[src/rtl/seven_seg_digit_driver_if.sv]
// Producer-to-display bus for seven_seg_digit_driver.
// Carries one display frame per valid/ready transfer:
//   value       - four hex digits, value[3:0] is digit 0
//   dp_in       - decimal point per digit, 1 = lit
//   blank_lz    - leading-zero blanking for this frame
//   value_valid - producer has a frame on the bus
//   value_ready - driver can accept a frame; transfer when valid && ready
interface seven_seg_digit_driver_if;
  logic [15:0] value;
  logic [3:0]  dp_in;
  logic        blank_lz;
  logic        value_valid;
  logic        value_ready;

  modport master (
    output value,
    output dp_in,
    output blank_lz,
    output value_valid,
    input  value_ready
  );

  modport slave (
    input  value,
    input  dp_in,
    input  blank_lz,
    input  value_valid,
    output value_ready
  );
endinterface

[src/rtl/seven_seg_digit_driver.sv]
// Seven-segment cathode driver for a four-digit scanned display.
// Follows the scanner's active-low one-hot anode rotation and drives the segments of the
// selected digit. Frames arrive through a valid/ready bus into a pending buffer and are
// committed to the display register only at frame boundaries, so a frame never tears.
// Ports:
//   clock      - system clock
//   reset      - synchronous, active-high
//   anode      - scanner anodes, active-low one-hot, asynchronous to clock
//   bus        - frame input (value, dp_in, blank_lz, value_valid / value_ready)
//   seg        - cathodes, active-low, {g,f,e,d,c,b,a}
//   dp         - decimal point cathode, active-low
//   frame_tick - one-cycle pulse when the scan re-enters digit 0
//   anode_err  - sticky flag: an illegal anode pattern was seen
module seven_seg_digit_driver (
  input  logic                           clock,
  input  logic                           reset,
  input  logic [3:0]                     anode,
  seven_seg_digit_driver_if.slave        bus,
  output logic [6:0]                     seg,
  output logic                           dp,
  output logic                           frame_tick,
  output logic                           anode_err
);

  localparam logic [3:0] AnodeDigit0 = 4'b1110;

  logic [3:0]  s1_q, s1_d, s2_q, s2_d, s3_q, s3_d;
  logic        pending_q, pending_d;
  logic [15:0] buf_value_q, buf_value_d, disp_value_q, disp_value_d;
  logic [3:0]  buf_dp_q, buf_dp_d, disp_dp_q, disp_dp_d;
  logic        buf_blz_q, buf_blz_d, disp_blz_q, disp_blz_d;
  logic [6:0]  seg_q, seg_d;
  logic        dp_q, dp_d;
  logic        err_q, err_d;

  logic [1:0]  digit_sel;
  logic        legal;
  logic        lead_zero;
  logic        handshake;

  function automatic logic [6:0] hex_to_seg(input logic [3:0] nib);
    logic [6:0] s;
    case (nib)
      4'h0: s = 7'b1000000;
      4'h1: s = 7'b1111001;
      4'h2: s = 7'b0100100;
      4'h3: s = 7'b0110000;
      4'h4: s = 7'b0011001;
      4'h5: s = 7'b0010010;
      4'h6: s = 7'b0000010;
      4'h7: s = 7'b1111000;
      4'h8: s = 7'b0000000;
      4'h9: s = 7'b0010000;
      4'hA: s = 7'b0001000;
      4'hB: s = 7'b0000011;
      4'hC: s = 7'b1000110;
      4'hD: s = 7'b0100001;
      4'hE: s = 7'b0000110;
      default: s = 7'b0001110;
    endcase
    return s;
  endfunction

  // Scan re-entered digit 0: the frame boundary.
  assign frame_tick      = (s2_q == AnodeDigit0) && (s3_q != AnodeDigit0);
  assign bus.value_ready = !pending_q && !reset;
  assign handshake       = bus.value_valid && bus.value_ready;

  assign seg       = seg_q;
  assign dp        = dp_q;
  assign anode_err = err_q;

  always_comb begin
    digit_sel = 2'd0;
    legal     = 1'b1;
    unique case (s2_q)
      4'b1110: digit_sel = 2'd0;
      4'b1101: digit_sel = 2'd1;
      4'b1011: digit_sel = 2'd2;
      4'b0111: digit_sel = 2'd3;
      default: legal = 1'b0;
    endcase

    // Digit k is a leading zero when it and every digit above it are zero.
    case (digit_sel)
      2'd1:    lead_zero = disp_blz_q && (disp_value_q[15:4] == 12'h000);
      2'd2:    lead_zero = disp_blz_q && (disp_value_q[15:8] == 8'h00);
      2'd3:    lead_zero = disp_blz_q && (disp_value_q[15:12] == 4'h0);
      default: lead_zero = 1'b0;
    endcase

    seg_d = 7'b1111111;
    dp_d  = 1'b1;
    if (legal) begin
      seg_d = lead_zero ? 7'b1111111 : hex_to_seg(disp_value_q[{digit_sel, 2'b00} +: 4]);
      dp_d  = ~disp_dp_q[digit_sel];
    end
    err_d = err_q | ~legal;

    s1_d = anode;
    s2_d = s1_q;
    s3_d = s2_q;

    pending_d    = pending_q;
    buf_value_d  = buf_value_q;
    buf_dp_d     = buf_dp_q;
    buf_blz_d    = buf_blz_q;
    disp_value_d = disp_value_q;
    disp_dp_d    = disp_dp_q;
    disp_blz_d   = disp_blz_q;
    // Capture needs an empty buffer and commit needs a full one, so they never coincide;
    // a capture on a boundary cycle therefore waits for the next boundary.
    if (handshake) begin
      pending_d   = 1'b1;
      buf_value_d = bus.value;
      buf_dp_d    = bus.dp_in;
      buf_blz_d   = bus.blank_lz;
    end else if (frame_tick && pending_q) begin
      pending_d    = 1'b0;
      disp_value_d = buf_value_q;
      disp_dp_d    = buf_dp_q;
      disp_blz_d   = buf_blz_q;
    end
  end

  always_ff @(posedge clock) begin
    if (reset) begin
      // Sync chain resets to digit 0 so a scanner still held in reset is not flagged.
      s1_q         <= AnodeDigit0;
      s2_q         <= AnodeDigit0;
      s3_q         <= AnodeDigit0;
      pending_q    <= 1'b0;
      buf_value_q  <= 16'h0000;
      buf_dp_q     <= 4'h0;
      buf_blz_q    <= 1'b0;
      disp_value_q <= 16'h0000;
      disp_dp_q    <= 4'h0;
      disp_blz_q   <= 1'b0;
      seg_q        <= 7'b1111111;
      dp_q         <= 1'b1;
      err_q        <= 1'b0;
    end else begin
      s1_q         <= s1_d;
      s2_q         <= s2_d;
      s3_q         <= s3_d;
      pending_q    <= pending_d;
      buf_value_q  <= buf_value_d;
      buf_dp_q     <= buf_dp_d;
      buf_blz_q    <= buf_blz_d;
      disp_value_q <= disp_value_d;
      disp_dp_q    <= disp_dp_d;
      disp_blz_q   <= disp_blz_d;
      seg_q        <= seg_d;
      dp_q         <= dp_d;
      err_q        <= err_d;
    end
  end

endmodule

[src/flat_wrapper.sv]
// flat-port wrapper written by rule: the top's interface ports become plain ports
module seven_seg_digit_driver_flat 
  (clock, reset, anode, seg, dp, frame_tick, anode_err, bus_value, bus_dp_in, bus_blank_lz, bus_value_valid, bus_value_ready);
  seven_seg_digit_driver_if bus_i ();
  input  logic clock;
  input  logic reset;
  input  logic [3:0] anode;
  output logic [6:0] seg;
  output logic dp;
  output logic frame_tick;
  output logic anode_err;
  input wire logic [$bits(bus_i.value)-1:0] bus_value;
  input wire logic [$bits(bus_i.dp_in)-1:0] bus_dp_in;
  input wire logic [$bits(bus_i.blank_lz)-1:0] bus_blank_lz;
  input wire logic [$bits(bus_i.value_valid)-1:0] bus_value_valid;
  output wire logic [$bits(bus_i.value_ready)-1:0] bus_value_ready;
  assign bus_i.value = bus_value;
  assign bus_i.dp_in = bus_dp_in;
  assign bus_i.blank_lz = bus_blank_lz;
  assign bus_i.value_valid = bus_value_valid;
  assign bus_value_ready = bus_i.value_ready;
  seven_seg_digit_driver u_core (.clock(clock), .reset(reset), .anode(anode), .bus(bus_i), .seg(seg), .dp(dp), .frame_tick(frame_tick), .anode_err(anode_err));
endmodule
[config.mk]
export PLATFORM = asap7
export DESIGN_NAME = seven_seg_digit_driver_flat
export DESIGN_NICKNAME = d
export VERILOG_FILES = /design/src/rtl/seven_seg_digit_driver_if.sv /design/src/rtl/seven_seg_digit_driver.sv /design/src/flat_wrapper.sv
export SDC_FILE = /design/constraint.sdc
export NUM_CORES = 1
export LEC_CHECK = 0
export ABC_AREA = 0
export BUFFER_PORTS_ARGS = -buffer_cell BUFx2_ASAP7_75t_R
export CELL_PAD_IN_SITES_DETAIL_PLACEMENT = 0
export CELL_PAD_IN_SITES_GLOBAL_PLACEMENT = 1
export CORE_MARGIN = 1
export CORE_UTILIZATION = 47
export CORNER = TC
export CTS_BUF_LIST = BUFx4_ASAP7_75t_R
export CTS_CLUSTER_SIZE = 24
export DETAILED_ROUTE_END_ITERATION = 6
export PLACE_DENSITY_LB_ADDON = 0.1
export SYNTH_ARGS = -nofsm -noshare
export SYNTH_HDL_FRONTEND = slang
export SYNTH_SLANG_ARGS = --single-unit
[constraint.sdc]
# times in ps, capacitances in fF
create_clock -name clock -period 430 [get_ports clock]
set_input_delay 21.5 -clock clock [delete_from_list [all_inputs] [get_ports clock]]
set_output_delay 21.5 -clock clock [all_outputs]
set_load 1 [all_outputs]
==> flow_metrics.tcl, run 1 <==
set metrics [dict create \
    ys_types 30 \
    htreeDepth 3 \
    syn_inst 313 \
    worst_slew_pin_slew_ps 208 \
    path_class "flop to flop" \
    dpl.hpwl_um 417 \
    critPathArrivalTime_ps 386 \
    cellPowerDensity_nw_per_um2 7470 \
    cts-root-buf "BUFx4" \
    r2r-start "u_core.s2_q[3]" \
    start_util 0.492 \
    slew_headroom 0.351 \
    final_nets 425 \
    finalClockSkew_ps 3.88 \
    p_leak_nw 43.4 \
    reg2reg_to "u_core.seg[3]" \
    crit_family "simple AND/OR/NAND/NOR gates" \
    detail-route-antenna-nets 0 \
    max_freq_mhz 2970 \
    hp-class "input port to flop" \
    synth_fa_ha_area_frac 0 \
    die_area_um2 127 \
    cts_tree "built" \
    ir_worst_vdd_uv 1790 \
    syn_nets 341 \
    final-setup-viol-count 0 \
    routed_wl_um 622 \
    grt_max_degree 41 \
    drc 0 \
    avgSynthCellArea_um2 0.129 \
    grt_pass1_wl_mm 1.05 \
    cts_buffer_depth 2 \
    required_ps 480 \
    cts_setup_buffers 0 \
    yosys_warnings 1 \
    crit_chain "NOR2x2 -> XOR2x1 -> OR2x2 -> AO222x2 -> XOR2x2 -> AND3x1 -> OR3x1" \
    ys_seq_elements 64 \
    layout-drive-gt1-share 0.400 \
    num-fill-cells 450 \
    syn_area_um2 40.3 \
    final.min_clock_period_ps 336 \
    cp-startpoint "u_core.s2_q[3]" \
    wl_per_cell_um 1.33 \
    reg2regPathDepth 7 \
    die_y_um 11.3 \
    synth_comb_area_leader "simple AND/OR/NAND/NOR gates" \
    gp_congestion 0.525 \
    post-route-period-util 0.782 \
    tns_ps 0 \
    first_iter_violations 87 \
    finish.utilization 0.595 \
    synthXorXnorAreaFrac 0.0163 \
    grt_pass1_vias 2547 \
    portBuffers 38 \
    hold_viol 0 \
    r2r_slack_ps 94 \
    syn2layout_area_growth_pct 21.0 \
    max_stage_delay_ps 84 \
    dr.pass1.iters 4 \
    worstPathMaxFanout 13 \
    rows 33 \
    startpoint_type "flop" \
    ioPinCount 39 \
    drv_cap 0 \
    overflow 0 \
    rsz0062_at_grt "no" \
    n_antenna_cell 0 \
    yosysSeqAreaShare 0.464 \
    die_x_um 11.3 \
    setup_slack_ps 93.9 \
    endpoint_kind "flop" \
    cp.depth 7 \
    synthSimpleGateAreaFrac 0.219 \
    fp.coreArea_um2 81.8 \
    clk_pin_slew_ps 22 \
    vias 2681 \
    vias_per_cell 5.73 \
    synth_compound_area_frac 0.196 \
    pre_cts_ws_ps 94.4 \
    clock-sinks 64 \
    clk_latency_ps 62 \
    outcome "completed" \
    hold_depth 4 \
    drv_slew 0 \
    crit_buf_inv 0 \
    track_usage 0.0648 \
    numCtsBuffers 9 \
    critPathSlowestCell "DFFHQNx1" \
    critPathCapture "u_core.seg[3]" \
]
==> worst min-delay path, delay by kind of cell <==
kind,cells,cell delay (ps)
buf+inv,3,48
simple gates,1,17
==> cell families (layout without fill, tap and decap cells) <==
logic type | after synthesis | after routing
xor+xnor | 4 | 4
flops | 64 | 64
buf+inv | 77 | 166
simple gates | 98 | 98
compound gates | 70 | 70
==> registers in the layout, indices dropped and copies added, names as in the netlist <==
signal,cells
u_core.s3_q,4
u_core.disp_value_q,16
u_core.s2_q,4
u_core.pending_q,1
u_core.seg,7
u_core.buf_value_q,16
u_core.disp_blz_q,1
u_core.anode_err,1
u_core.buf_dp_q,4
u_core.disp_dp_q,4
u_core.dp,1
u_core.buf_blz_q,1
u_core.s1_q,4
==> per-stage QoR <==
step	hold slack [ps]	area, µm²	std cells	total power, mW
floorplan	27.5	40.3	313	0.243
global placement	44.3	43.6	402	0.252
detailed placement	44.4	43.6	402	0.252
CTS	8.28	48.7	468	0.366
global route	5.85	48.7	468	0.376
finish	10.3	48.7	468	0.364
==> how the worst min path moves through the flow <==
| stage | from | endpoint |
|---|---|---|
| 2_1_floorplan | anode[0] | u_core.s1_q[0] |
| 3_3_place_gp | anode[0] | u_core.s1_q[0] |
| 3_5_place_dp | anode[0] | u_core.s1_q[0] |
| 4_1_cts | anode[0] | u_core.s1_q[0] |
| 5_1_grt | anode[0] | u_core.s1_q[0] |
| 6_report | anode[0] | u_core.s1_q[0] |
==> cell usage after synthesis <==
cell      number  area share
OR4x1          2      0.0051
AOI221x1       2       0.010
BUFx3          1      0.0022
OR4x2          1      0.0029
OA21x2         3      0.0076
OR2x2          7       0.015
AO222x2        2      0.0087
AO221x1        3       0.011
AND4x1         2      0.0051
AO22x1         4       0.013
AOI21x1        1      0.0029
XOR2x1         1      0.0043
NAND2x1       29       0.063
AO221x2        3       0.012
DFFHQNx1      64        0.46
XOR2x2         1      0.0040
AND2x4         1      0.0036
NOR2x1        14       0.030
AND2x2         9       0.020
AND5x1         2      0.0058
INVx1         58       0.063
NOR2x2         1      0.0036
OA211x2       23       0.067
BUFx6f         4       0.014
AND3x1         5       0.011
OR3x1         25       0.054
BUFx2         14       0.025
AO21x1        28       0.061
XNOR2x2        2      0.0080
OAI21x1        1      0.0029
==> placed cells by master, fill, tap and decap left out, drive strengths merged, types with 6 or more instances in the layout <==
cell,instances
NOR2,15
AO221,6
NAND2,29
INV,64
OR3,25
OR2,7
AO21,28
BUF,102
AND2,10
OA211,23
DFFHQN,64
==> metal layers <==
layer  vias up  GRT usage  routed length, µm
M7           -          0                  0
M6           0          0                  0
M5           0     0.0228                 23
M4          26     0.0355                 48
M3          96      0.119                287
M2        1362      0.142                262
M1        1197          -                  -
==> repair_timing <==
item	CTS	global route
resized for setup	0	0
endpoints found under the hold margin	25	0
hold buffers	50	0
==> where the power goes <==
part           switching, mW  internal (mW)
registers            0.00729          0.190
clock network         0.0650         0.0464
logic                 0.0239         0.0309
==> final cells by class <==
class / count / area, µm² / area share
Multi-Input combinational cell: 172 / 17.4 / 0.357
Sequential cell: 64 / 18.7 / 0.383
Tap cell: 66 / 1.92 / 0.0395
Inverter: 58 / 2.54 / 0.0521
Clock inverter: 6 / 0.423 / 0.00868
Timing Repair Buffer: 92 / 6.77 / 0.139
Clock buffer: 10 / 1.02 / 0.0210
Note: power is estimated with default switching activity, not from simulation.
==> run 2: changes to the inputs <==
--- a/config.mk
+++ b/config.mk
@@ -10,7 +10,7 @@
 export CELL_PAD_IN_SITES_DETAIL_PLACEMENT = 0
 export CELL_PAD_IN_SITES_GLOBAL_PLACEMENT = 1
 export CORE_MARGIN = 1
-export CORE_UTILIZATION = 47
+export CORE_UTILIZATION = 43
 export CORNER = TC
 export CTS_BUF_LIST = BUFx4_ASAP7_75t_R
 export CTS_CLUSTER_SIZE = 24
==> constraint.sdc (replaced) <==
# times in ps, capacitances in fF
create_clock -name clock -period 295 [get_ports clock]
set_input_delay 14.75 -clock clock [delete_from_list [all_inputs] [get_ports clock]]
set_output_delay 14.75 -clock clock [all_outputs]
set_load 1 [all_outputs]
==> run 2 against run 1 <==
Effect of this change:
- the flow now finishes with violations (setup timing)
- critical endpoint unchanged
- routed wire length increased by 7.2%
- sequential cell count unchanged
- sequential share of layout area decreased by 2.0 points
- via count increased by 5.6%
- cell count increased by 6.4%
- worst hold slack got worse by 4.7 ps
- highest routed layer unchanged
- utilization decreased by 2.9 points
- fmax increased by 12%
- clock skew decreased by 0.12 ps
- non-clock buffer count increased by 27
==> flow_metrics.tcl, run 2 (synthesis results as in run 1) <==
set metrics [dict create \
    overflow 0 \
    wl_per_cell_um 1.34 \
    first_iter_violations 74 \
    holdWs_ps 5.59 \
    violations "setup timing" \
    cts_tree "built" \
    crit_chain "NOR2x2 -> XOR2x1 -> OR2x2 -> AO222x2 -> BUFx3 -> AND3x1 -> OA21x2 -> OR3x1" \
    track_usage 0.0625 \
    drv_slew 0 \
    vias_per_cell 5.68 \
    detail-route-antenna-nets 0 \
    setup_slack_ps -3.95 \
    rows 35 \
    rsz0062_at_grt "yes" \
    cellPowerDensity_nw_per_um2 10400 \
    numCtsBuffers 9 \
    outcome "finished, violations left" \
    cts-root-buf "BUFx4" \
    layout_common_cells "92 x BUFx2, 64 x DFFHQNx1, 56 x INVx1" \
    drc 0 \
    dr.pass1.iters 4 \
    finish.utilization 0.566 \
    critPathSlowestCell "DFFHQNx1" \
    n_antenna_cell 0 \
    start_util 0.443 \
    post-route-period-util 1.01 \
    routed_wl_um 667 \
    syn2layout_area_growth_pct 27.8 \
    slew_headroom 0.786 \
    worst_slew_pin_slew_ps 68.4 \
    vias 2830 \
    dr_wl_m4_um 47 \
    die_area_um2 136 \
    p_leak_nw 48.7 \
    finalClockSkew_ps 3.76 \
    grt_pass1_wl_mm 1.11 \
    hold_viol 0 \
    cts_buffer_depth 2 \
    clk_latency_ps 61 \
    htreeDepth 3 \
    die_x_um 11.7 \
    crit_family "simple AND/OR/NAND/NOR gates" \
    hp-class "input port to flop" \
    tns_ps -6.59 \
    worstPathMaxFanout 7 \
    layout-drive-gt1-share 0.444 \
    required_ps 352 \
    critPathArrivalTime_ps 356 \
    final_nets 452 \
    final.min_clock_period_ps 299 \
    drv_cap 0 \
    clock-sinks 64 \
    gp_congestion 0.545 \
    dpl.hpwl_um 444 \
    max_freq_mhz 3350 \
    pre_cts_ws_ps -4.02 \
    topRoutingLayerUsed "M5" \
    crit_buf_inv 1 \
    ioPinCount 39 \
    path_class "flop to flop" \
    endpoint_kind "flop" \
    grt_pass1_vias 2670 \
    wl_m3_um 303 \
    portBuffers 38 \
    max_stage_delay_ps 71 \
    wl_m2_um 290 \
    final_common_cell "BUFx2" \
    ir_worst_vdd_uv 2750 \
    startpoint_type "flop" \
    clk_pin_slew_ps 22 \
    grt_max_degree 44 \
    final-setup-viol-count 2 \
    fp.coreArea_um2 90.8 \
    die_y_um 11.7 \
]
[run 2: tightest hold or removal path, stage by stage]
cell    delay (ps)
BUFx2           15
BUFx2           17
BUFx2           17
AO21x1          19
[run 2: stage by stage]
stage | power, mW | cells | cell area [µm²]
2_1_floorplan | 0.355 | 313 | 40.3
4_1_cts | 0.536 | 495 | 51.0
5_1_grt | 0.550 | 498 | 51.4
3_3_place_gp | 0.373 | 422 | 45.4
6_report | 0.535 | 498 | 51.4
3_5_place_dp | 0.373 | 422 | 45.4
[run 2: final timing paths]
| kind | start | end | slack [ps] | depth (start not counted) |
|---|---|---|---|---|
| worst max-delay path | u_core.s2_q[2] | u_core.seg[3] | -4 | 8 |
| worst min-delay path | bus_value[10] | u_core.buf_value_q[10] | 6 | 4 |
| worst max register to register | u_core.s2_q[2] | u_core.seg[3] | -4 | 8 |
| worst min register to register | u_core.s1_q[2] | u_core.s2_q[2] | 45 | 1 |
[run 2: repair_timing]
action	in CTS	in global routing
setup buffers	3	1
resized for setup	3	4
hold buffers	55	0
endpoints found under the hold margin	28	0
setup endpoints to repair	5	10
gates cloned	0	2
pin swaps	2	2
[run 2: per-layer routing]
metal | vias up | track usage
M7 | - | 0
M4 | 32 | 0.0284
M1 | 1250 | -
M2 | 1446 | 0.140
M5 | 0 | 0.0233
M6 | 0 | 0
M3 | 102 | 0.115
[run 2: where the power goes]
part / switching (mW) / internal (mW) / leakage (nW)
clock network: 0.0914 / 0.0659 / 1.50
registers: 0.0102 / 0.277 / 14.2
logic: 0.0377 / 0.0520 / 32.9
[run 2: layout make-up]
type	count	area [µm²]
multi-input cells	172	17.4
well taps	70	2.04
fillers	516	39.4
inverters	58	2.57
repair buffers	119	9.40
clock buffers	10	1.02
clock inverters	5	0.321
flip-flops and latches	64	18.7
==> run 3: changes to the inputs <==
--- a/config.mk
+++ b/config.mk
@@ -7,15 +7,14 @@
 export LEC_CHECK = 0
 export ABC_AREA = 0
 export BUFFER_PORTS_ARGS = -buffer_cell BUFx2_ASAP7_75t_R
-export CELL_PAD_IN_SITES_DETAIL_PLACEMENT = 0
-export CELL_PAD_IN_SITES_GLOBAL_PLACEMENT = 1
-export CORE_MARGIN = 1
-export CORE_UTILIZATION = 43
+export CORE_ASPECT_RATIO = 2
+export CORE_MARGIN = 2
+export CORE_UTILIZATION = 54
 export CORNER = TC
 export CTS_BUF_LIST = BUFx4_ASAP7_75t_R
 export CTS_CLUSTER_SIZE = 24
 export DETAILED_ROUTE_END_ITERATION = 6
-export PLACE_DENSITY_LB_ADDON = 0.1
+export PLACE_DENSITY = 0.79
 export SYNTH_ARGS = -nofsm -noshare
 export SYNTH_HDL_FRONTEND = slang
 export SYNTH_SLANG_ARGS = --single-unit
==> run 3 against run 2 <==
Effect of this change:
- the run still ends with setup timing unresolved
- global-route usage decreased by 0.57 points
- critical path depth unchanged
- clock skew up 0.093 ps
- register-to-register slack lost 2 ps
- largest cell class unchanged
- largest power group unchanged
- highest routed layer unchanged
==> flow_metrics.tcl, run 3 (synthesis results as in run 1) <==
set metrics [dict create \
    outcome "finished, violations left" \
    violations "setup timing" \
    track_usage 0.0568 \
    max_freq_mhz 3330 \
    finalClockSkew_ps 3.86 \
    worst_slew_pin_slew_ps 79.7 \
    ir_worst_vdd_uv 3160 \
    numCtsBuffers 9 \
    setup_slack_ps -5.75 \
    slew_headroom 0.751 \
    drv_slew 0 \
    final_common_cell "BUFx2" \
    cts_tree "built" \
    final.min_clock_period_ps 301 \
    reg2reg_to "u_core.seg[0]" \
    start_util 0.560 \
    first_iter_violations 61 \
    hold_depth 4 \
    fp.coreArea_um2 71.9 \
    die_area_um2 164 \
    drv_cap 0 \
    grt_pass1_vias 2874 \
    dr.pass1.iters 4 \
    overflow 0 \
    die_y_um 16.2 \
    vias 2913 \
    rsz0062_at_grt "yes" \
    hp-class "input port to flop" \
    post-route-period-util 1.02 \
    htreeDepth 3 \
    holdPathEnd "u_core.s1_q[0]" \
    reg2regPathDepth 8 \
    wl_per_cell_um 1.43 \
    layout_common_cells "92 x BUFx2, 64 x DFFHQNx1, 57 x INVx1" \
    holdWs_ps 3.89 \
    pre_cts_ws_ps -7.16 \
    grt_pass1_wl_mm 1.21 \
    ioPinCount 39 \
    worstPathMaxFanout 5 \
    worstHoldStart "anode[0]" \
    r2r-start "u_core.s2_q[2]" \
    final-setup-viol-count 3 \
    syn2layout_area_growth_pct 31.9 \
    drc 0 \
    die_x_um 10.1 \
    rows 44 \
    layout-drive-gt1-share 0.460 \
    cts-root-buf "BUFx4" \
    cts_buffer_depth 2 \
    gp_congestion 0.510 \
    final_nets 460 \
    p_leak_nw 50.7 \
    path_class "flop to flop" \
    endpoint_kind "flop" \
    clock-sinks 64 \
    n_antenna_cell 0 \
    hold_viol 0 \
    grt_max_degree 41 \
    required_ps 353 \
    cellPowerDensity_nw_per_um2 10400 \
    vias_per_cell 5.55 \
    clk_latency_ps 63 \
    routed_wl_um 752 \
    r2r_slack_ps -6 \
    critPathArrivalTime_ps 358 \
    dpl.hpwl_um 499 \
    portBuffers 38 \
    startpoint_type "flop" \
    detail-route-antenna-nets 0 \
    clk_pin_slew_ps 23 \
]
[run 3: cell types whose count changed in the layout (fill, tap and decap cells not counted), sizes merged]
cell / delta
INV: +1
BUF: +8
[run 3: layout make-up]
class                   count  area (µm²)
multi-input cells         172        17.6
clock inverters             6       0.539
repair buffers            127        10.1
flip-flops and latches     64        18.7
inverters                  58        2.55
fillers                   357        18.8
clock buffers              10        1.02
well taps                  88        2.57
[run 3: worst max path at each step]
stage / slack (ps) / start / cells after the start / end
floorplan: -17 / u_core.s2_q[2] / 9 / u_core.seg[6]
global placement: -4 / u_core.s2_q[3] / 8 / u_core.seg[0]
detailed placement: -7 / u_core.s2_q[2] / 8 / u_core.seg[0]
CTS: -5 / u_core.s2_q[2] / 7 / u_core.seg[3]
global route: -13 / u_core.s2_q[2] / 7 / u_core.seg[3]
finish: -6 / u_core.s2_q[2] / 8 / u_core.seg[0]
[run 3: per-layer routing]
layer	global-route usage	wire length, µm	vias to the layer above
M7	0	0	-
M6	0	0	0
M5	0.0292	41	0
M4	0.0264	54	32
M3	0.128	429	109
M2	0.0907	226	1506
M1	-	-	1266
[run 3: worst max-delay path, cell delays in order, from the launching register on]
cell and delay, ps:
DFFHQNx1 72, NOR2x2 19, XOR2x1 27, OR2x2 32
BUFx3 21, AO221x2 41, XNOR2x2 29, AND2x2 19
OR4x1 34
[run 3: power by group]
| part | internal (mW) | switching (mW) | total (mW) |
|---|---|---|---|
| combinational | 0.0539 | 0.0395 | 0.0934 |
| clock | 0.0711 | 0.101 | 0.172 |
| sequential | 0.277 | 0.0105 | 0.288 |
| total | 0.402 | 0.151 | 0.553 |
[run 3: per-stage QoR]
step                      area, µm²  instances   util  power [mW]  TNS (ps)
after floorplan                40.3        313      -       0.355     -69.9
after global placement         45.8        441  0.637       0.371     -6.98
final                          53.1        525  0.739       0.553     -11.5
after CTS                      52.0        517  0.724       0.550     -7.23
after detailed placement       45.8        441  0.637       0.373     -23.3
after global routing           53.1        525  0.739       0.568     -60.2
[run 3: what timing repair did]
item / 4_1_cts / 5_1_grt
hold buffers: 55 / 0
setup buffers: 5 / 5
endpoints found under the setup margin: 22 / 28
endpoints found under the hold margin: 28 / 0
gates cloned: 0 / 3
gates resized for setup: 6 / 11
pin swaps: 2 / 9
